===== config.mk =====
export PLATFORM = asap7
export DESIGN_NAME = rr_arbiter_4
export DESIGN_NICKNAME = d
export VERILOG_FILES = /design/src/rtl/rr_arb_pkg.sv /design/src/rtl/rr_pick_next.sv /design/src/rtl/rr_arbiter_4.sv
export SDC_FILE = /design/constraint.sdc
export NUM_CORES = 1
export LEC_CHECK = 0
export BUFFER_PORTS_ARGS = -buffer_cell BUFx3_ASAP7_75t_R
export CORE_MARGIN = 3
export CORE_UTILIZATION = 51
export CORNER = TC
export DETAILED_ROUTE_END_ITERATION = 16
export PLACE_DENSITY = 0.82
export SETUP_SLACK_MARGIN = 5.0
export SLEW_MARGIN = 20
export SYNTH_ARGS = -nofsm -noshare
export SYNTH_HDL_FRONTEND = slang
export SYNTH_SLANG_ARGS = --single-unit

===== constraint.sdc =====
# times in ps, capacitances in fF
create_clock -name clk -period 280 [get_ports clk]
set_input_delay 56 -clock clk [delete_from_list [all_inputs] [get_ports clk]]
set_output_delay 56 -clock clk [all_outputs]
set_load 0.5 [all_outputs]

===== src/rtl/rr_arb_pkg.sv =====
// Shared types and helpers for the 4-requester round-robin arbiter.
package rr_arb_pkg;

  localparam int NUM_REQ = 4;
  localparam int IDX_W   = 2;

  typedef enum logic [0:0] {
    IDLE  = 1'b0,
    GRANT = 1'b1
  } state_t;

  function automatic logic [IDX_W-1:0] next_ptr(input logic [IDX_W-1:0] idx);
    return (idx == IDX_W'(NUM_REQ - 1)) ? '0 : idx + 1'b1;
  endfunction

endpackage


===== src/rtl/rr_pick_next.sv =====
// Combinational round-robin search: first set candidate bit after ptr, wrapping mod NUM_REQ.
module rr_pick_next
  import rr_arb_pkg::*;
(
  input  logic [NUM_REQ-1:0] cand,
  input  logic [IDX_W-1:0]   ptr,
  output logic [IDX_W-1:0]   idx,
  output logic               found
);

  logic [IDX_W-1:0] probe;

  // ptr itself is probed last, so the previous winner has lowest priority
  always_comb begin
    idx   = '0;
    found = 1'b0;
    probe = ptr;
    for (int k = 0; k < NUM_REQ; k++) begin
      probe = next_ptr(probe);
      if (!found && cand[probe]) begin
        idx   = probe;
        found = 1'b1;
      end
    end
  end

endmodule


===== src/rtl/rr_arbiter_4.sv =====
// Round-robin arbiter with bounded grant tenure, driving a 2:4 decoder's D/en inputs.
// Define RR_ARBITER_4_PRIO0_EN to give requester 0 preemptive priority.
module rr_arbiter_4
  import rr_arb_pkg::*;
#(
  parameter int MAX_HOLD = 4
) (
  input  logic                 clk,
  input  logic                 rst_n,
  input  logic [NUM_REQ-1:0]   req,
  output logic [IDX_W-1:0]     gnt_idx,
  output logic                 gnt_valid,
  output logic                 gnt_new
);

  localparam int              HOLD_W     = (MAX_HOLD < 1) ? 1 : $clog2(MAX_HOLD + 1);
  localparam logic [HOLD_W-1:0] HOLD_LIMIT = HOLD_W'(MAX_HOLD);

  generate
    if (MAX_HOLD < 1) begin : g_bad_max_hold
      $error("rr_arbiter_4: MAX_HOLD must be at least 1");
    end
  endgenerate

  state_t             state;
  logic [IDX_W-1:0]   last;
  logic [HOLD_W-1:0]  hold_cnt;

  logic [NUM_REQ-1:0] holder_mask;
  logic [NUM_REQ-1:0] others;
  logic [NUM_REQ-1:0] cand;
  logic               holder_req;
  logic               expire;
  logic               rr_issue;
  logic               issue;
  logic [IDX_W-1:0]   pick_idx;
  logic [IDX_W-1:0]   issue_idx;
  logic               pick_found;

  assign holder_mask = NUM_REQ'(1) << gnt_idx;
  assign others      = req & ~holder_mask;
  assign holder_req  = (state == GRANT) && |(req & holder_mask);

  // A drop in the same cycle as tenure expiry is handled as a plain drop
  assign expire = holder_req && (hold_cnt == HOLD_LIMIT) && (|others);
  assign cand   = expire ? others : req;

  rr_pick_next u_pick (
    .cand  (cand),
    .ptr   (last),
    .idx   (pick_idx),
    .found (pick_found)
  );

  assign rr_issue = pick_found && (!holder_req || expire);

`ifdef RR_ARBITER_4_PRIO0_EN
  logic prio_blk;
  logic preempt;

  // Once requester 0 has been passed over it must release req[0] before preempting again
  assign preempt   = req[0] && !(state == GRANT && gnt_idx == '0) && !prio_blk;
  assign issue     = preempt || rr_issue;
  assign issue_idx = preempt ? '0 : pick_idx;

  always_ff @(posedge clk or negedge rst_n) begin
    if (!rst_n) begin
      prio_blk <= 1'b0;
    end else if (!req[0]) begin
      prio_blk <= 1'b0;
    end else if (issue && issue_idx != '0) begin
      prio_blk <= 1'b1;
    end
  end
`else
  assign issue     = rr_issue;
  assign issue_idx = pick_idx;
`endif

  always_ff @(posedge clk or negedge rst_n) begin
    if (!rst_n) begin
      state     <= IDLE;
      gnt_idx   <= '0;
      gnt_valid <= 1'b0;
      gnt_new   <= 1'b0;
      last      <= IDX_W'(NUM_REQ - 1);
      hold_cnt  <= '0;
    end else if (issue) begin
      state     <= GRANT;
      gnt_idx   <= issue_idx;
      last      <= issue_idx;
      gnt_valid <= 1'b1;
      gnt_new   <= 1'b1;
      hold_cnt  <= HOLD_W'(1);
    end else if (holder_req) begin
      gnt_new <= 1'b0;
      if (hold_cnt != HOLD_LIMIT) begin
        hold_cnt <= hold_cnt + 1'b1;
      end
    end else begin
      // gnt_idx deliberately keeps its last value while idle
      state     <= IDLE;
      gnt_valid <= 1'b0;
      gnt_new   <= 1'b0;
      hold_cnt  <= '0;
    end
  end

endmodule


# After elaboration in Yosys (flattened, before gate mapping)
# Cells that the tools add are included.
# word_totals
output_inout_bits,4
regBits,9
in_bits,6
# classes
mux,27
n_addsub,5
bitwise_logic,3
shift,1
n_lt_le_gt_ge,4
eq_ne,8
reduce_logical,14
# op_table
operator,n
$mux W2,8
$lt A2 B3 Y1 const B,4
$mux W1,11
$mux W3,3
$add A2 B1 Y2 const B,4
$and A4 B4 Y4,2
$bmux W1 S2,4
$eq A2 B2 Y1 const B,4
$reduce_or A4 Y1,2
$logic_and A1 B1 Y1,7
$logic_not A1 Y1,4
$mux W4,1
$not A4 Y4,1
$shl A1 B2 Y4 const A,1
$add A3 B1 Y3 const B,1
$eq A3 B3 Y1 const B,1
$ne A3 B1 Y1 const B,1
$ne A3 B3 Y1 const B,1
$ne A2 B1 Y1 const B,1
$logic_or A1 B1 Y1,1

# Depth between registers and ports, before layout
# Gate-level depths: netlist (run 1).
# logic_depth
ltp_word,21
depth_mapped,8

# By module
# A second synthesis (run 1) with hierarchy kept.
# unflattened
cells_unflattened,81
hier_area_um2,10.235
# modules_own_cells
module,area_each_um2,n_inst,seq_area_each_um2,cells_each
rr_arbiter_4,8.967,1,3.412,67
rr_pick_next,1.268,1,0.000,14

# Worst setup path after synthesis (run 1)
# Ideal clock, no wire load.
# synth_timing
path_type,flip-flop to flip-flop
from,reg gnt_idx[0]
to,reg last[1]
stages_incl_launch_ff,9
t_arrival_ps,280.8
setup_time_ps,28.3
path_slack_ps,-29.1
cell_sequence,DFFASRHQNx1 BUFx6f INVx5 OR5x1 AND2x2 AO31x2 OA211x2 OR4x1 OAI21x1
# synth_via
elab_chain_len,20
elab_cells_between_ends,35
# synth_rtl
element,line,text
"start, declared",rr_arbiter_4.sv:11,"output logic [IDX_W-1:0] gnt_idx,"
"start signal, assigned",rr_arbiter_4.sv:90,gnt_idx <= issue_idx;
$shl A1 B2 Y4 (*),rr_arbiter_4.sv:40,assign holder_mask = NUM_REQ'(1) << gnt_idx;
$and A4 B4 Y4,rr_arbiter_4.sv:42,assign holder_req = (state == GRANT) && |(req & holder_mask);
$reduce_or A4 Y1,rr_arbiter_4.sv:42,
$logic_and A1 B1 Y1,rr_arbiter_4.sv:42,
$logic_and A1 B1 Y1 (2 in a row),rr_arbiter_4.sv:45,assign expire = holder_req && (hold_cnt == HOLD_LIMIT) && (|others);
$mux W4,rr_arbiter_4.sv:46,assign cand = expire ? others : req;
$bmux W1 S2,rr_pick_next.sv:20,if (!found && cand[probe]) begin
$mux W1 (not written as such),rr_pick_next.sv:20,
[3 not listed],-,
$mux W1,rr_pick_next.sv:20,
$logic_not A1 Y1,rr_pick_next.sv:20,
$logic_and A1 B1 Y1,rr_pick_next.sv:20,
$mux W1,rr_pick_next.sv:20,
$logic_not A1 Y1,rr_pick_next.sv:20,
$logic_and A1 B1 Y1,rr_pick_next.sv:20,
$mux W1,rr_pick_next.sv:20,
$logic_and A1 B1 Y1,rr_arbiter_4.sv:55,assign rr_issue = pick_found && (!holder_req || expire);
"end signal, assigned",rr_arbiter_4.sv:86,last <= IDX_W'(NUM_REQ - 1);
"end signal, assigned",rr_arbiter_4.sv:91,last <= issue_idx;
"end, declared",rr_arbiter_4.sv:26,logic [IDX_W-1:0] last;
# Every way passes the cells marked *; elsewhere a longest branch is shown, timed or not. The select of a mux whose other input is x is not followed.
# A chain may end at the register's enable or synchronous reset.

# Worst setup path in the final report (run 1)
# layout_timing
from,reg gnt_idx[0]
to,reg last[0]
# The elaborated chain is that of the path after synthesis.

==> impl_metrics.toml, run 1 <==
[layout]
layout.nets = 138
drive_gt1_frac = 0.557
final_util = 0.803
antennaDiodeCount = 0
stdcell_area_um2 = 16.1
area_delta_synth_final_pct = 44.8

[worst_setup_path]
end_kind = "register"
reg2reg_slack_ps = -40
critPathLaunchType = "register"
r2r_cells = 9
crit_fanout = 6
worstSetupPathType = "reg -> reg"
worstReg2RegEnd = "last[0]"
crit_required_ps = 315
reg2reg_from = "gnt_idx[0]"
critPathArrivalTime_ps = 355

[run_status]
violations = "setup timing"
outcome = "complete, but fails checks"

[sta]
period_share = 1.14
fin_worst_skew_ps = 2.94
hold-worst-slack_ps = 5.75
period_needed_ps = 320
rsz0062_at_grt = "yes"
hold_viol_final = 0
tightest_slew_ps = 60.2
fin_ws_ps = -39.9
setup_viol = 8
slew_viol_final = 0
timing.fmax_mhz = 3130
slew_headroom = 0.812

[placed_design]
post-dp-hpwl_um = 234
io_buffers = 9
pre_cts_ws_ps = -36.4
dpl_cell_area_um2 = 15.6
gp_congestion = 0.514

[routing]
wl_um = 282
dr_total_vias = 1005
via_per_inst = 6.17
drtIter0Drc = 19
drc = 0
antenna_left = 0
wl_per_cell_um = 1.73
first_pass_iters = 2

[synthesis]
synthesis.instances = 84
synth_top_flop_cell = "DFFASRHQNx1"
syn-cell-area_um2 = 11.1
ys_warn_count = 1
avgSynthCellArea_um2 = 0.132
ys_ff_latch = 9
synth_cell_types = 27
async_flop_share = 1.00
yosysSeqAreaShare = 0.307

[global_routing]
grt_pass1_wl_um = 454
use_m3 = 0.0577
grt_usage = 0.0311
gr-total-overflow = 0
use_m4 = 0.0135
grt_pass1_vias = 960
use_m2 = 0.0647
grt_busiest_layer = "M2"
grt_max_degree = 10

[worst_hold_path]
hp-class = "in -> async"

[power_and_ir_drop]
peakVddDrop_uv = 5340
p_leak_nw = 13.0
power.density_mw_per_mm2 = 20100
power_mw = 0.325

[clock_tree]
numCtsBuffers = 3
clkSlewWorstSetupHoldPaths_ps = 21
cts.htree.levels = 1
hold_buffers = 0
clock_latency_ps = 41
cts_buffer_depth = 2
cts_sinks = 9
cts_root_buf = "BUFx2"
cts_tree = "done"

[die]
die_y_um = 10.7
initial_core_util = 0.555
die_x_um = 10.7
core_um2 = 20.1
placement_rows = 16
die_area_um2 = 114
pin_count = 10

[job]
cap_violations = 0
## sequential cells by signal (all words and copies together) (netlist names)
signal,cells
state,1
hold_cnt,3
last,2
gnt_idx,2
gnt_new,1
## cells by family after synthesis
group	synth area share
buffers and inverters	0.0826
flip-flops	0.307
AND/OR/NAND/NOR	0.266
other	0.00393
XOR/XNOR	0.0144
AO/OA/AOI/OAI	0.326
## worst max-delay path by stage
stage          cells after the start        from    endpoint  slack (ps)
2_1_floorplan                      8  gnt_idx[0]     last[1]         -29
3_3_place_gp                       7  gnt_idx[0]     last[1]         -31
3_5_place_dp                       8  gnt_idx[0]     last[1]         -36
4_1_cts                            9  gnt_idx[0]     last[0]         -35
5_1_grt                            9  gnt_idx[0]  gnt_idx[0]         -42
6_report                           9  gnt_idx[0]     last[0]         -40
## stage by stage
step | setup TNS (ps) | std cells
3_3_place_gp | -137 | 159
2_1_floorplan | -82.0 | 92
5_1_grt | -240 | 163
3_5_place_dp | -180 | 159
6_report | -221 | 163
4_1_cts | -186 | 163
## Yosys cell counts (3+ instances only)
cell type	count	area (um2)
INVx1	12	0.525
OAI21x1	5	0.583
DFFASRHQNx1	9	3.41
OR4x1	4	0.408
AND4x1	3	0.306
OA21x2	4	0.408
AO31x2	3	0.700
OA31x2	3	0.656
AND3x1	3	0.262
AND2x2	11	0.962
NAND2x1	3	0.262
AO21x1	5	0.437
## metal layers
layer / wire, um / part of all wire / vias to the layer above
M6: 0 / 0 / 0
M3: 133 / 0.47 / 88
M2: 91 / 0.32 / 519
M5: 21 / 0.074 / 0
M1: - / - / 384
M7: 0 / 0 / -
M4: 36 / 0.13 / 14
## worst max-delay path: stages (launching register included)
cell         delay, ps
DFFASRHQNx1         83
BUFx3               37
AND2x4              20
AO21x1              22
AO22x2              29
AO21x2              28
BUFx3               20
OA21x2              22
OA21x2              25
OA22x2              26
## repair_timing
action,4_1_cts,5_1_grt
gates resized for setup,1,2
setup endpoints to repair,8,8
pin swaps,4,0
setup buffers,1,0
## cell type report
cell class,instances,area [um2]
Clock buffer,4,0.423
Fill cell,84,3.95
Inverter,14,0.700
Multi-Input combinational cell,58,6.90
Sequential cell,9,3.41
Tap cell,32,0.933
Tie cell,9,0.394
Timing Repair Buffer,37,3.35
## cell usage in the layout (no fill, tap or decap), types with 4 or more instances in the layout
cell type     n
BUFx3        35
INVx1        11
AND2x2        9
DFFASRHQNx1   9
TIEHIx1       9
OAI21x1       5
AO21x1        4
OA21x2        4
OR4x1         4
## report_power, final
| group | total (mW) | switching, mW | internal [mW] |
|---|---|---|---|
| clock network | 0.0410 | 0.0152 | 0.0258 |
| registers | 0.0784 | 0.0171 | 0.0613 |
| logic | 0.205 | 0.0920 | 0.113 |
Power figures use the tool's default switching activity.
==> run 2, diff against run 1 <==
Settings changed: GPL_TIMING_DRIVEN set to 0.
==> impl_metrics.toml, run 2 (synthesized netlist as in run 1, its figures left out) <==
[run_status]
outcome = "complete, but fails checks"
violations = "setup timing"

[layout]
reg_top3 = "hold_cnt (3), gnt_idx (2), last (2)"
seqCellArea_um2 = 3.41
nFillCells = 106
stdcell_count = 145
area_delta_synth_final_pct = 29.0
multi_input_area_um2 = 6.85
layout_commonest_cell = "BUFx3"
antennaDiodeCount = 0
largest_reg_flops = 3
regMostFlops = "hold_cnt"
drive_gt1_frac = 0.487
stdcell_area_um2 = 14.3
layout_common_cells = "17 x BUFx3, 12 x INVx1, 10 x AND2x2"
layout.nets = 120

[die]
initial_core_util = 0.555
die_y_um = 10.7
die_x_um = 10.7
die_area_um2 = 114
placement_rows = 16
pin_count = 10
core_um2 = 20.1

[global_routing]
grt_pass1_vias = 865
grt_pass1_wl_um = 379
gr-total-overflow = 0
grt_usage = 0.0253
grt_max_degree = 10

[worst_setup_path]
slowest_delay_ps = 59
worstReg2RegEnd = "last[1]"
path_buf_inv = 2
crit_slowest_cell = "DFFASRHQNx1"
critPathLaunchType = "register"
path_delay_family = "simple AND/OR/NAND/NOR gates"
crit_fanout = 6
critPathArrivalTime_ps = 328
end_kind = "register"
crit_chain = "BUFx6f > INVx5 > OR5x1 > NAND2x1 > OA31x2 > AOI211x1 > OR4x1 > OAI21x1"
reg2reg_slack_ps = -29
worstSetupPathType = "reg -> reg"
r2r_cells = 8
critPathLaunch = "gnt_idx[0]"
reg2reg_from = "gnt_idx[0]"
crit_required_ps = 299

[clock_tree]
cts_buffer_depth = 2
cts.htree.levels = 1
hold_buffers = 0
cts_root_buf = "BUFx2"
numCtsBuffers = 3
cts_sinks = 9
clock_latency_ps = 38
cts_tree = "done"
clkSlewWorstSetupHoldPaths_ps = 18

[routing]
drtIter0Drc = 12
antenna_left = 0
drc = 0
wl_per_cell_um = 1.66
first_pass_iters = 2
wl_um = 240
dr_total_vias = 916
via_per_inst = 6.32

[sta]
fin_ws_ps = -28.7
setup_viol = 5
timing.fmax_mhz = 3240
period_needed_ps = 309
slew_viol_final = 0
tightest_slew_ps = 55.4
period_share = 1.10
fin_worst_skew_ps = 2.78
slew_headroom = 0.827
rsz0062_at_grt = "yes"
hold_viol_final = 0

[worst_hold_path]
hp-class = "in -> async"

[power_and_ir_drop]
peakVddDrop_uv = 6110
p_leak_nw = 10.6
power_mw = 0.280
power.density_mw_per_mm2 = 19500

[placed_design]
io_buffers = 9
gp_congestion = 0.487
post-dp-hpwl_um = 183
dpl_cell_area_um2 = 13.2
dp.cells = 133

[job]
cap_violations = 0
-- run 2: changes by cell type in the layout (fill, tap and decap cells not counted), sizes merged --
cell  delta
BUF     -18
-- run 2: per-layer routing --
metal / vias up / global-route usage / wire length, um
M1: 348 / - / -
M2: 482 / 0.0502 / 75
M3: 75 / 0.0493 / 117
M4: 11 / 0.0143 / 32
M5: 0 / 0.00970 / 15
M6: 0 / 0 / 0
M7: - / 0 / 0
-- run 2: layout make-up --
class	instances	area share
tap	32	0.0650
buffer	2	0.0163
tie	9	0.0274
multi-input combinational	58	0.478
clock buffer	4	0.0203
inverter	14	0.0478
sequential	9	0.238
timing repair buffer	17	0.108
-- run 2: repair_timing --
action / CTS / global route
pin swaps: 8 / 11
endpoints found under the setup margin: 4 / 6
gates resized for setup: 1 / 1
setup buffers: 4 / 4
-- run 2: power by group --
group | total [mW] | internal (mW) | switching (mW)
sequential | 0.0756 | 0.0614 | 0.0143
clock | 0.0271 | 0.0144 | 0.0127
combinational | 0.177 | 0.0926 | 0.0847
total | 0.280 | 0.168 | 0.112
-- run 2: how the worst max path moves through the flow --
stage,end,slack (ps),depth (start not counted)
5_1_grt,last[1],-35,8
6_report,last[1],-29,8
2_1_floorplan,last[1],-29,8
3_3_place_gp,last[1],-43,8
3_5_place_dp,last[1],-46,8
4_1_cts,last[1],-34,8
-- run 2: metrics by stage --
stage / TNS, ps / hold WS [ps] / setup WS [ps] / util
2_1_floorplan: -82.0 / 29.3 / -29.1 / -
3_3_place_gp: -134 / 53.2 / -43.0 / 0.659
3_5_place_dp: -146 / 53.5 / -45.6 / 0.659
4_1_cts: -126 / 8.78 / -33.9 / 0.697
5_1_grt: -137 / 7.93 / -35.0 / 0.715
6_report: -109 / 8.78 / -28.7 / 0.715
